--- src/rtl/priority_arbiter.sv ---
// Registered N-way arbiter. It can run in fixed priority (highest index wins)
// or in round-robin mode, and it holds each grant until its requester drops.
module priority_arbiter #(
  parameter  int N = 8,
  localparam int W = $clog2(N)
) (
  input  logic         clk,
  input  logic         rst_n,
  input  logic         en,
  input  logic         mode,
  input  logic [N-1:0] req,
  output logic [N-1:0] gnt,
  output logic [W-1:0] idx,
  output logic         valid
);

  // state | meaning
  // IDLE  | no grant outstanding, valid=0, gnt=0
  // HOLD  | grant to requester idx held, valid=1, gnt=onehot(idx)
  typedef enum logic {IDLE, HOLD} state_t;

  state_t         state;
  logic [W-1:0]   last;
  logic           fx_found, rr_found, win_found;
  logic [W-1:0]   fx_idx, rr_idx, win_idx, fx_pos, rr_pos;

  // The last set bit in the ascending scan is the highest index.
  always_comb begin
    fx_found = 1'b0;
    fx_idx   = '0;
    fx_pos   = '0;
    for (int i = 0; i < N; i++) begin
      fx_pos = W'(i);
      if (req[fx_pos]) begin
        fx_found = 1'b1;
        fx_idx   = fx_pos;
      end
    end
  end

  // Scan from last+1 upward with wrap; last itself is visited last.
  always_comb begin
    rr_found = 1'b0;
    rr_idx   = '0;
    rr_pos   = '0;
    for (int k = 1; k <= N; k++) begin
      rr_pos = W'((int'(last) + k) % N);
      if (!rr_found && req[rr_pos]) begin
        rr_found = 1'b1;
        rr_idx   = rr_pos;
      end
    end
  end

  assign win_found = mode ? rr_found : fx_found;
  assign win_idx   = mode ? rr_idx   : fx_idx;

  always_ff @(posedge clk or negedge rst_n) begin
    if (!rst_n) begin
      state <= IDLE;
      gnt   <= '0;
      idx   <= '0;
      valid <= 1'b0;
      last  <= W'(N - 1);
    end else begin
      case (state)
        IDLE: begin
          if (en && win_found) begin
            state <= HOLD;
            gnt   <= {{(N-1){1'b0}}, 1'b1} << win_idx;
            idx   <= win_idx;
            valid <= 1'b1;
            last  <= win_idx;
          end
        end
        HOLD: begin
          if (!en) begin
            state <= IDLE;
            gnt   <= '0;
            valid <= 1'b0;
          end else if (!req[idx]) begin
            // Holder released: hand off on the same edge, or go idle if nobody waits.
            if (win_found) begin
              gnt  <= {{(N-1){1'b0}}, 1'b1} << win_idx;
              idx  <= win_idx;
              last <= win_idx;
            end else begin
              state <= IDLE;
              gnt   <= '0;
              valid <= 1'b0;
            end
          end
        end
        default: begin
          state <= IDLE;
          gnt   <= '0;
          valid <= 1'b0;
        end
      endcase
    end
  end

endmodule

--- config.mk ---
export PLATFORM = asap7
export DESIGN_NAME = priority_arbiter
export DESIGN_NICKNAME = d
export VERILOG_FILES = /design/src/rtl/priority_arbiter.sv
export SDC_FILE = /design/constraint.sdc
export NUM_CORES = 1
export LEC_CHECK = 0
export BUFFER_PORTS_ARGS = -buffer_cell BUFx2_ASAP7_75t_R
export CORE_ASPECT_RATIO = 0.6
export CORE_MARGIN = 2
export CORE_UTILIZATION = 30
export CORNER = BC
export DETAILED_ROUTE_END_ITERATION = 8
export PLACE_DENSITY = 0.54
export SYNTH_ARGS = -nofsm -noshare
export SYNTH_HDL_FRONTEND = slang
export SYNTH_SLANG_ARGS = --single-unit
--- constraint.sdc ---
# times in ps, capacitances in fF
create_clock -name clk -period 460 [get_ports clk]
set_clock_uncertainty 20 [all_clocks]
set_input_delay 23 -clock clk [delete_from_list [all_inputs] [get_ports clk]]
set_output_delay 23 -clock clk [all_outputs]
set_load 5 [all_outputs]
==> metrics.yaml, run 1 <==
status: "completed"
cts_resized: 0
dr.pass1.iters: 4
synth_cells: 200
fp.dieW_um: 15.78
drc: 0
gp_congestion: 0.5719
period_share_pct: 79.25
syn_area_sq_um: 24.99
cts_buffers: 3
worst_slew_pin_slew_ps: 83.78
r2r-end: "gnt[2]$_DFFE_PN0P_"
fin_tns_setup_ps: 0
max_cap_violations: 0
setup.worst_path.start: "last[1]$_DFFE_PN1P_"
clkTransAtPathRegs_ps: 15
cp-endpoint: "gnt[2]$_DFFE_PN0P_"
routed_wire_length_per_instance_um: 2.187
synth_top_area_cell: "DFFASRHQNx1"
final_layout_size_suffix_gt1_share_pct: 39.33
hpwl_um: 510.7
grt_pass1_wl_um: 978
start_util_pct: 31.59
ys_top_cells_by_area: "DFFASRHQNx1 24%, OA211x2 11%, NAND2x1 7.4%"
io_pins: 24
slew-limit-headroom_pct: 73.82
grtUsageTotal_pct: 4.380
port_buffers: 23
std_cell_rows: 25
vias: 2175
hold_violations: 0
rr_worst_depth: 10
endpoint_kind: "register"
min_period_ps: 364.6
wirelength_um: 632
yosysWarnings: 1
die_area_sq_um: 174.7
fp.coreArea_sq_um: 79.10
vias_per_cell: 7.526
r2r_start: "last[1]$_DFFE_PN1P_"
crit_required_ps: 467
grt_pass1_vias: 1857
cts_htree_levels: 1
fill_cells: 391
synth_top_area_share_pct: 24.27
hold_class: "primary input to async pin"
antennaDiodeCount: 0
cts_num_sinks: 16
avgSynthCellArea_sq_um: 0.1249
yosysSeqAreaShare_pct: 24.27
yosys_register_bits: 16
grt_max_degree: 20
fmax_ghz: 2.743
critPathLaunchType: "register"
setup_viol: 0
postLayoutCoreUtil_pct: 36.63
tritoncts: "done"
ant_nets: 0
fin_nets: 252
drt-initial-drc-count: 92
drv_slew: 0
syn2layout_area_growth_pct: 15.93
crit_fanout: 19
ys_types: 35
path_class: "register to register"
rrSetupSlack_ps: 95
clockBufferDepth: 2
worstSkewPairLatency_ps: 38
grt_setup_unrepaired: "false"
grt-ovfl-total: 0
root_buffer: "BUFx4"
die_h_um: 11.07
arrival_ps: 371
-- sequential cells by signal, indices dropped and copies added (netlist names) --
name	flops
idx	3
state	1
valid	1
gnt	8
last	3
-- worst min-delay path by stage --
stage                                      to  slack (ps)  cells after the start
after floorplan           last[0]$_DFFE_PN1P_         -23                      0
after global placement     gnt[1]$_DFFE_PN0P_          10                      1
after detailed placement   gnt[1]$_DFFE_PN0P_          10                      1
after CTS                     state$_DFF_PN0_           3                      4
after global routing       gnt[0]$_DFFE_PN0P_           4                      4
final                      gnt[0]$_DFFE_PN0P_           4                      4
-- final cells by class --
cell class | count | area (sq um) | area share (%)
clock buffer | 4 | 0.4811 | 1.661
inverter | 27 | 1.196 | 4.127
multi-input combinational | 148 | 16.96 | 58.53
sequential | 16 | 6.065 | 20.94
tap | 50 | 1.458 | 5.033
tie | 16 | 0.6998 | 2.416
timing repair buffer | 28 | 2.114 | 7.297
-- layer usage --
layer / part of all wire (%) / vias up / wire length, um / track usage, %
M7: 0 / - / 0 / 0
M6: 0 / 0 / 0 / 0
M5: 2.2 / 0 / 14 / 0.5175
M4: 13 / 13 / 82 / 2.422
M3: 38 / 157 / 243 / 6.358
M2: 46 / 1194 / 291 / 12.25
M1: - / 811 / - / -
-- worst max-delay path, cell delays in order (launching register included) --
cell         delay, ps
DFFASRHQNx1         75
BUFx6f              32
NAND2x1             14
OA211x2             28
OR3x2               18
AND4x2              33
AND4x2              34
AO221x1             23
AND4x1              27
OR3x2               20
AO32x1              20
-- synth_stat cells --
library cell,instances
XOR2x2,1
XNOR2x2,5
NAND2x1,21
AO32x1,8
NOR3x1,5
OR3x1,14
INVx2,1
INVx1,26
AOI21x1,1
NAND2x2,2
AO221x1,6
AND3x1,4
OA211x2,24
BUFx6f,2
OAI22x1,1
DFFASRHQNx1,16
OA33x2,4
AND4x2,2
OA21x2,4
MAJx2,1
BUFx2,6
NOR2x1,5
OR3x2,2
AND4x1,3
AOI221x1,1
AND2x2,6
AND2x4,2
OR4x1,2
NOR2x2,1
OR2x2,1
OR5x1,1
AO21x1,14
OAI21x1,1
TIEHIx1,1
AO31x2,6
-- layout by cell type (no fill, tap or decap), types with 2 or more instances in the layout --
| master | netlist | final |
|---|---|---|
| NOR3x1 | 5 | 5 |
| OR4x1 | 2 | 2 |
| AND3x1 | 4 | 4 |
| AO31x2 | 6 | 6 |
| BUFx2 | 6 | 27 |
| BUFx4 | 0 | 3 |
| AO21x1 | 14 | 14 |
| OA21x2 | 4 | 4 |
| AND4x1 | 3 | 3 |
| TIEHIx1 | 1 | 16 |
| OR3x1 | 14 | 14 |
| XNOR2x2 | 5 | 5 |
| DFFASRHQNx1 | 16 | 16 |
| AO32x1 | 8 | 8 |
| INVx1 | 26 | 26 |
| AND2x2 | 6 | 6 |
| AND4x2 | 2 | 2 |
| AO221x1 | 6 | 6 |
| OA33x2 | 4 | 4 |
| NAND2x1 | 21 | 21 |
| NOR2x1 | 5 | 5 |
| NAND2x2 | 2 | 2 |
| AND2x4 | 2 | 2 |
| OR3x2 | 2 | 2 |
| OA211x2 | 24 | 24 |
-- cells by family (layout without fill, tap and decap cells) --
family | count (synthesis) | after routing | share of synthesized area, %
fa+ha+maj | 1 | 1 | 0.5251
compound gates | 70 | 70 | 35.24
flops | 16 | 16 | 24.27
simple gates | 71 | 71 | 28.24
xor+xnor | 6 | 6 | 3.851
other cells | 1 | 16 | 0.1750
buf+inv | 35 | 59 | 7.701
-- timing repair --
action                                  CTS  global route
endpoints found under the setup margin    0             0
endpoints found under the hold margin    18             0
setup buffers                             0             0
hold buffers                              4             0
-- metrics by stage --
step	worst slack (ps)	instance area, sq um	hold WS [ps]	std cells
CTS	99.37	28.97	3.233	289
detailed placement	100.5	28.20	10.22	281
floorplan	150.2	25.65	-22.79	215
global placement	100.3	28.20	9.924	281
finish	95.44	28.97	4.182	289
global route	87.42	28.97	3.795	289
Power of run 1 is left out: the tool's default activity adds up to more than one toggle a clock period on the data nets, which glitch-free logic cannot reach.
==> run 2, diff against run 1 <==
--- a/config.mk
+++ b/config.mk
@@ -5,13 +5,14 @@
 export SDC_FILE = /design/constraint.sdc
 export NUM_CORES = 1
 export LEC_CHECK = 0
+export ABC_AREA = 1
 export BUFFER_PORTS_ARGS = -buffer_cell BUFx2_ASAP7_75t_R
 export CORE_ASPECT_RATIO = 0.6
 export CORE_MARGIN = 2
 export CORE_UTILIZATION = 30
 export CORNER = BC
 export DETAILED_ROUTE_END_ITERATION = 8
-export PLACE_DENSITY = 0.54
+export PLACE_DENSITY = 0.55
 export SYNTH_ARGS = -nofsm -noshare
 export SYNTH_HDL_FRONTEND = slang
 export SYNTH_SLANG_ARGS = --single-unit
==> constraint.sdc (replaced) <==
# times in ps, capacitances in fF
create_clock -name clk -period 300 [get_ports clk]
set_clock_uncertainty 20 [all_clocks]
set_input_delay 15 -clock clk [delete_from_list [all_inputs] [get_ports clk]]
set_output_delay 15 -clock clk [all_outputs]
set_load 5 [all_outputs]
==> run 2 against run 1 <==
The run now ends with negative setup slack unresolved. Sequential share of layout area fell by 5.6 points. Cell area rose by 37%. Hold slack got worse by 3.7 ps. Non-clock buffer count rose by 66. Critical endpoint is now gnt[7]$_DFFE_PN0P_. Highest routed layer unchanged.
==> metrics.yaml, run 2 <==
status: "finished with violations"
violations: "negative setup slack"
synth_top_area_cell: "DFFASRHQNx1"
dpl-instance-area_sq_um: 37.81  # +34%
final_cell_mix: "55 x BUFx3, 38 x INVx1, 38 x NAND2x1"
synth.most_common_cell: "INVx1"
hold_violations: 0  # unchanged
io_pins: 24  # unchanged
gp_congestion: 0.5379  # -5.9%
arrival_ps: 322  # -49 ps
clkTransAtPathRegs_ps: 15  # about the same
std_cell_rows: 27  # +8.0%
cts_buffers: 3  # unchanged
wirelength_um: 721  # +14%
grtUsageTotal_pct: 4.489  # +0.11 points
largest_register: "gnt"
tritoncts: "done"
fmax_ghz: 3.149  # +15%
setup_viol: 15  # +15
period_share_pct: 105.9  # +27 points
max_cap_violations: 0  # unchanged
layout_setup_ws_ps: -17.58  # -113.0 ps
grt_pass1_vias: 2218  # +19%
endpoint_kind: "register"
die_area_sq_um: 194.4  # +11%
design_area_sq_um: 39.66  # +37%
antennaDiodeCount: 0  # unchanged
wl_m2_um: 363  # +25%
grt_pass1_wl_um: 1144  # +17%
syn_area_sq_um: 29.10  # +16%
synth-simple-area-share_pct: 32.41  # +4.2 points
routed_wire_length_per_instance_um: 1.750  # -20%
dr.pass1.iters: 2  # -2
fp.coreArea_sq_um: 92.12  # +16%
start_util_pct: 31.59  # about the same
synth_fa_ha_area_share_pct: 0.4509  # -0.074 points
crit_required_ps: 305  # -162 ps
slew-limit-headroom_pct: 82.13  # +8.3 points
hold_class: "primary input to register"
drv_slew: 0  # unchanged
yosysSeqAreaShare_pct: 20.84  # -3.4 points
fill_cells: 482  # +23%
avgSynthCellArea_sq_um: 0.1155  # -7.6%
vias: 2514  # +16%
ys.flop_type: "DFFASRHQNx1"
min_period_ps: 317.6  # -46.98 ps
layout_commonest_cell: "BUFx3"
reg_top3: "gnt: 8 flops, idx: 3 flops, last: 3 flops"
m3_length_um: 277  # +14%
critPathLaunchType: "register"
synth_cells: 252  # +26%
ant_nets: 0  # unchanged
path_class: "register to register"
worst_slew_pin_slew_ps: 57.19  # -26.59 ps
ys_types: 33  # -5.7%
yosys_register_bits: 16  # unchanged
wl_m4_um: 67  # -18%
synth_commonest_cells: "41 x INVx1, 40 x NAND2x1, 35 x OAI21x1"
clockBufferDepth: 2  # unchanged
worstSkewPairLatency_ps: 38  # about the same
fp.dieW_um: 16.72  # +5.9%
yosysWarnings: 1  # unchanged
hpwl_um: 633  # +24%
drc: 0  # unchanged
grt-ovfl-total: 0  # unchanged
synth_comb_area_leader: "compound AO/OA/AOI/OAI gates"
dp_slack_ps: -15.97  # -116.5 ps
synth_compound_area_share_pct: 33.02  # -2.2 points
synth_top_area_share_pct: 20.84  # -3.4 points
cts_htree_levels: 1  # unchanged
grt_max_degree: 17  # -15%
vias_per_cell: 6.102  # -19%
final_layout_size_suffix_gt1_share_pct: 40.78  # +1.5 points
cts_num_sinks: 16  # unchanged
synth-async-reset-ratio_pct: 100.0  # unchanged
port_buffers: 23  # unchanged
synthXorXnorAreaFrac_pct: 2.756  # -1.1 points
root_buffer: "BUFx4"
fin_nets: 371  # +47%
syn2layout_area_growth_pct: 36.27
largest_reg_flops: 8  # unchanged
grt_setup_unrepaired: "true"
die_h_um: 11.63  # +5.1%
ys_top_cells_by_area: "DFFASRHQNx1 21%, OAI21x1 14%, NAND2x1 12%"
drt-initial-drc-count: 58  # -37%
crit_fanout: 6  # -13
run 2: cell types whose count changed in the layout (fill, tap and decap cells not counted), sizes merged, moves of 8 or more:
cell,delta
AO32,-8
AOI21,+20
BUF,+66
INV,+19
NAND2,+22
NOR2,+18
OA211,-20
OAI21,+34
OR3,-16
run 2: area by class of cell:
cell class,count,area [sq um],share of cell area [%]
Sequential cell,16,6.065,15.29
Tie cell,16,0.6998,1.765
Multi-Input combinational cell,182,20.27,51.10
Timing Repair Buffer,94,8.427,21.25
Tap cell,54,1.575,3.971
Clock buffer,4,0.4811,1.213
Inverter,46,2.143,5.404
run 2: worst max-delay path, stage by stage (launching register included):
cell and delay, ps:
DFFASRHQNx1 51, BUFx3 23, XNOR2x2 35, NAND2x1 15, AOI21x1 13, NOR2x2 12
BUFx3 18, NAND3x1 12, NOR2x1 13, NOR2x1 11, NAND3x1 13, NOR2x1 12
OAI21x1 15, BUFx3 18, NAND2x1 10, OAI21x1 11
run 2: cells by family (layout without fill, tap and decap cells):
family                     count (synthesis)  count (layout)
other                                      1              16
buffers and inverters                     53             144
AOI/OAI and AO/OA                         86              86
DFF                                       16              16
and+or+nand+nor                           90              90
adders and majority gates                  1               1
xor gates and xnor gates                   5               5
run 2: final timing paths:
check                                           end                 from  slack, ps  depth (start not counted)
worst max-delay path             gnt[7]$_DFFE_PN0P_  last[0]$_DFFE_PN1P_        -18                         15
worst min-delay path                state$_DFF_PN0_                   en        0.4                          5
worst max register to register   gnt[7]$_DFFE_PN0P_  last[0]$_DFFE_PN1P_        -18                         15
worst min register to register   gnt[6]$_DFFE_PN0P_   gnt[6]$_DFFE_PN0P_         25                          3
max in group asynchronous       last[2]$_DFFE_PN1P_                rst_n        222                          5
min in group asynchronous        idx[2]$_DFFE_PN0P_                rst_n          9                          5
run 2: through the flow:
stage	utilization [%]	instances	hold WS [ps]	TNS, ps
final	43.05	412	0.4440	-189.3
after detailed placement	41.04	397	2.340	-150.0
after global routing	43.05	412	0.5730	-351.2
after floorplan	-	267	-30.79	-270.6
after global placement	41.04	397	2.209	-124.4
after CTS	42.97	412	0.2168	-134.7
run 2: repair_timing:
| action | CTS | global route |
|---|---|---|
| hold buffers | 5 | 0 |
| resized for setup | 9 | 2 |
| gates cloned | 1 | 0 |
| setup buffers | 5 | 0 |
| endpoints found under the setup margin | 14 | 15 |
| pin swaps | 19 | 5 |
| hold endpoints to repair | 19 | 0 |
run 2: per-layer routing:
metal	vias to the layer above	track usage, %	part of all wire [%]
M6	0	0	0
M5	0	0.7370	1.7
M2	1386	12.74	50
M7	-	0	0
M1	1006	-	-
M4	11	1.517	9.3
M3	111	6.873	38
Power of run 2 is left out for the same reason.
==> run 3, diff against run 2 <==
--- a/config.mk
+++ b/config.mk
@@ -5,7 +5,6 @@
 export SDC_FILE = /design/constraint.sdc
 export NUM_CORES = 1
 export LEC_CHECK = 0
-export ABC_AREA = 1
 export BUFFER_PORTS_ARGS = -buffer_cell BUFx2_ASAP7_75t_R
 export CORE_ASPECT_RATIO = 0.6
 export CORE_MARGIN = 2
==> run 3 against run 2 <==
The flow still finishes with violations (negative setup slack). Sequential share of layout area increased by 2.7 points. Hold slack improved by 3.7 ps. Highest routed layer unchanged. Critical endpoint is now gnt[2]$_DFFE_PN0P_. Count of clock-buffer cells in the layout unchanged. Via count decreased by 9.3%. Global-route usage increased by 0.30 points.
==> metrics.yaml, run 3 (synthesis gave the netlist of run 1 again) <==
grtUsageTotal_pct: 4.785  # +0.30 points
cts_htree_levels: 1  # unchanged
status: "finished with violations"
fp.coreArea_sq_um: 79.10  # -14%
min_period_ps: 315.3  # -2.317 ps
drv_slew: 0  # unchanged
port_buffers: 23  # unchanged
hpwl_um: 555.6  # -12%
endpoint_kind: "register"
syn2layout_area_growth_pct: 34.89
period_share_pct: 105.1  # -0.77 points
cts_buffers: 3  # unchanged
grt_use_m4_pct: 2.536  # +1.0 points
fp.dieW_um: 15.78  # -5.6%
dpl-instance-area_sq_um: 31.99  # -15%
clkTransAtPathRegs_ps: 16  # about the same
setup_viol: 12  # -3
holdPathEnd: "gnt[4]$_DFFE_PN0P_"
r2r_start: "last[1]$_DFFE_PN1P_"
grt_pass1_vias: 2025  # -8.7%
std_cell_rows: 25  # -7.4%
crit_required_ps: 306  # about the same
r2r-end: "gnt[2]$_DFFE_PN0P_"
path_class: "register to register"
dr.pass1.iters: 4  # +2
hold_class: "primary input to register"
layout_commonest_cell: "BUFx3"
worstSkewPairLatency_ps: 38  # about the same
critPathLaunchType: "register"
drt-initial-drc-count: 60  # +3.4%
postLayoutCoreUtil_pct: 42.62  # -0.43 points
grtUsagem3_pct: 7.357  # +0.48 points
tritoncts: "done"
die_area_sq_um: 174.7  # -10%
min_from: "en"
grt-ovfl-total: 0  # unchanged
max_cap_violations: 0  # unchanged
io_pins: 24  # unchanged
die_h_um: 11.07  # -4.8%
final_cell_mix: "35 x BUFx3, 28 x BUFx2, 26 x INVx1"
largest_reg_flops: 8  # unchanged
busiest_layer: "M2"
routed_wire_length_per_instance_um: 2.060  # +18%
hold_depth: 5  # unchanged
slew-limit-headroom_pct: 80.84  # -1.3 points
wirelength_um: 686  # -4.9%
crit_fanout: 6  # unchanged
cts_num_sinks: 16  # unchanged
hold_violations: 0  # unchanged
root_buffer: "BUFx4"
fin_nets: 296  # -20%
layout_setup_ws_ps: -15.26  # +2.317 ps
rrSetupSlack_ps: -15  # +2 ps
use_m2_pct: 13.01  # +0.26 points
arrival_ps: 321  # about the same
rr_worst_depth: 10  # -5
fmax_ghz: 3.172  # +0.73%
vias: 2281  # -9.3%
vias_per_cell: 6.850  # +12%
ant_nets: 0  # unchanged
drc: 0  # unchanged
antennaDiodeCount: 0  # unchanged
largest_register: "gnt"
violations: "negative setup slack"
final_layout_size_suffix_gt1_share_pct: 50.88  # +10 points
start_util_pct: 31.59  # about the same
clockBufferDepth: 2  # unchanged
design_area_sq_um: 33.71  # -15%
gp_congestion: 0.5761  # +7.1%
grt_setup_unrepaired: "true"
dp_slack_ps: -11.63  # +4.338 ps
grt_pass1_wl_um: 1069  # -6.6%
grt_max_degree: 17  # unchanged
worst_slew_pin_slew_ps: 61.30  # +4.110 ps
reg_top3: "gnt: 8 flops, idx: 3 flops, last: 3 flops"
run 3: cell types whose count changed in the layout (fill, tap and decap cells not counted), moves of 5 or more:
| cell | before | now |
|---|---|---|
| AO31x2 | 0 | 6 |
| NAND2x1 | 38 | 18 |
| AO221x1 | 0 | 5 |
| INVx2 | 7 | 1 |
| INVx1 | 38 | 26 |
| BUFx3 | 55 | 35 |
| OA211x2 | 4 | 24 |
| NOR2x1 | 19 | 5 |
| OR3x1 | 0 | 14 |
| OAI21x1 | 35 | 1 |
| NAND3x1 | 5 | 0 |
| AO32x1 | 0 | 8 |
| AOI21x1 | 21 | 1 |
run 3: critical path: stages (launching register included):
cell,delay (ps)
DFFASRHQNx1,53
BUFx6f,22
OR2x2,19
XNOR2x2,23
OR3x1,15
AND4x2,27
AND4x2,31
AO221x1,23
AND4x1,27
OR3x2,20
AO32x1,20
run 3: through the flow:
stage	hold WS, ps	TNS [ps]	instances
2_1_floorplan	-30.79	-27.54	215
3_3_place_gp	2.223	-93.54	319
3_5_place_dp	2.334	-105.2	319
4_1_cts	3.634	-118.1	333
5_1_grt	4.439	-185.1	333
6_report	4.172	-140.8	333
run 3: worst max path at each step:
stage / end / cells after the start / startpoint
after floorplan: gnt[2]$_DFFE_PN0P_ / 10 / last[1]$_DFFE_PN1P_
after global placement: gnt[2]$_DFFE_PN0P_ / 10 / last[1]$_DFFE_PN1P_
after detailed placement: gnt[6]$_DFFE_PN0P_ / 10 / last[1]$_DFFE_PN1P_
after CTS: gnt[2]$_DFFE_PN0P_ / 10 / last[1]$_DFFE_PN1P_
after global routing: gnt[2]$_DFFE_PN0P_ / 10 / last[1]$_DFFE_PN1P_
final: gnt[2]$_DFFE_PN0P_ / 10 / last[1]$_DFFE_PN1P_
run 3: metal layers:
layer	wire, um	up-vias
M1	-	899
M6	0	0
M7	0	-
M3	270	111
M2	326	1255
M4	74	16
M5	14	0
run 3: timing repair:
item                       CTS  global route
hold buffers                 5             0
hold endpoints to repair    25             0
resized for setup            7             3
gates cloned                 2             0
pin swaps                   15            17
setup endpoints to repair   14            14
setup buffers                3             0
run 3: area by class of cell:
class | instances | area (sq um)
clock buffer | 4 | 0.4811
fill | 424 | 45.39
inverter | 27 | 1.196
multi-input combinational | 148 | 17.39
sequential | 16 | 6.065
tap | 50 | 1.458
tie | 16 | 0.6998
timing repair buffer | 72 | 6.415
Power of run 3 is left out for the same reason.
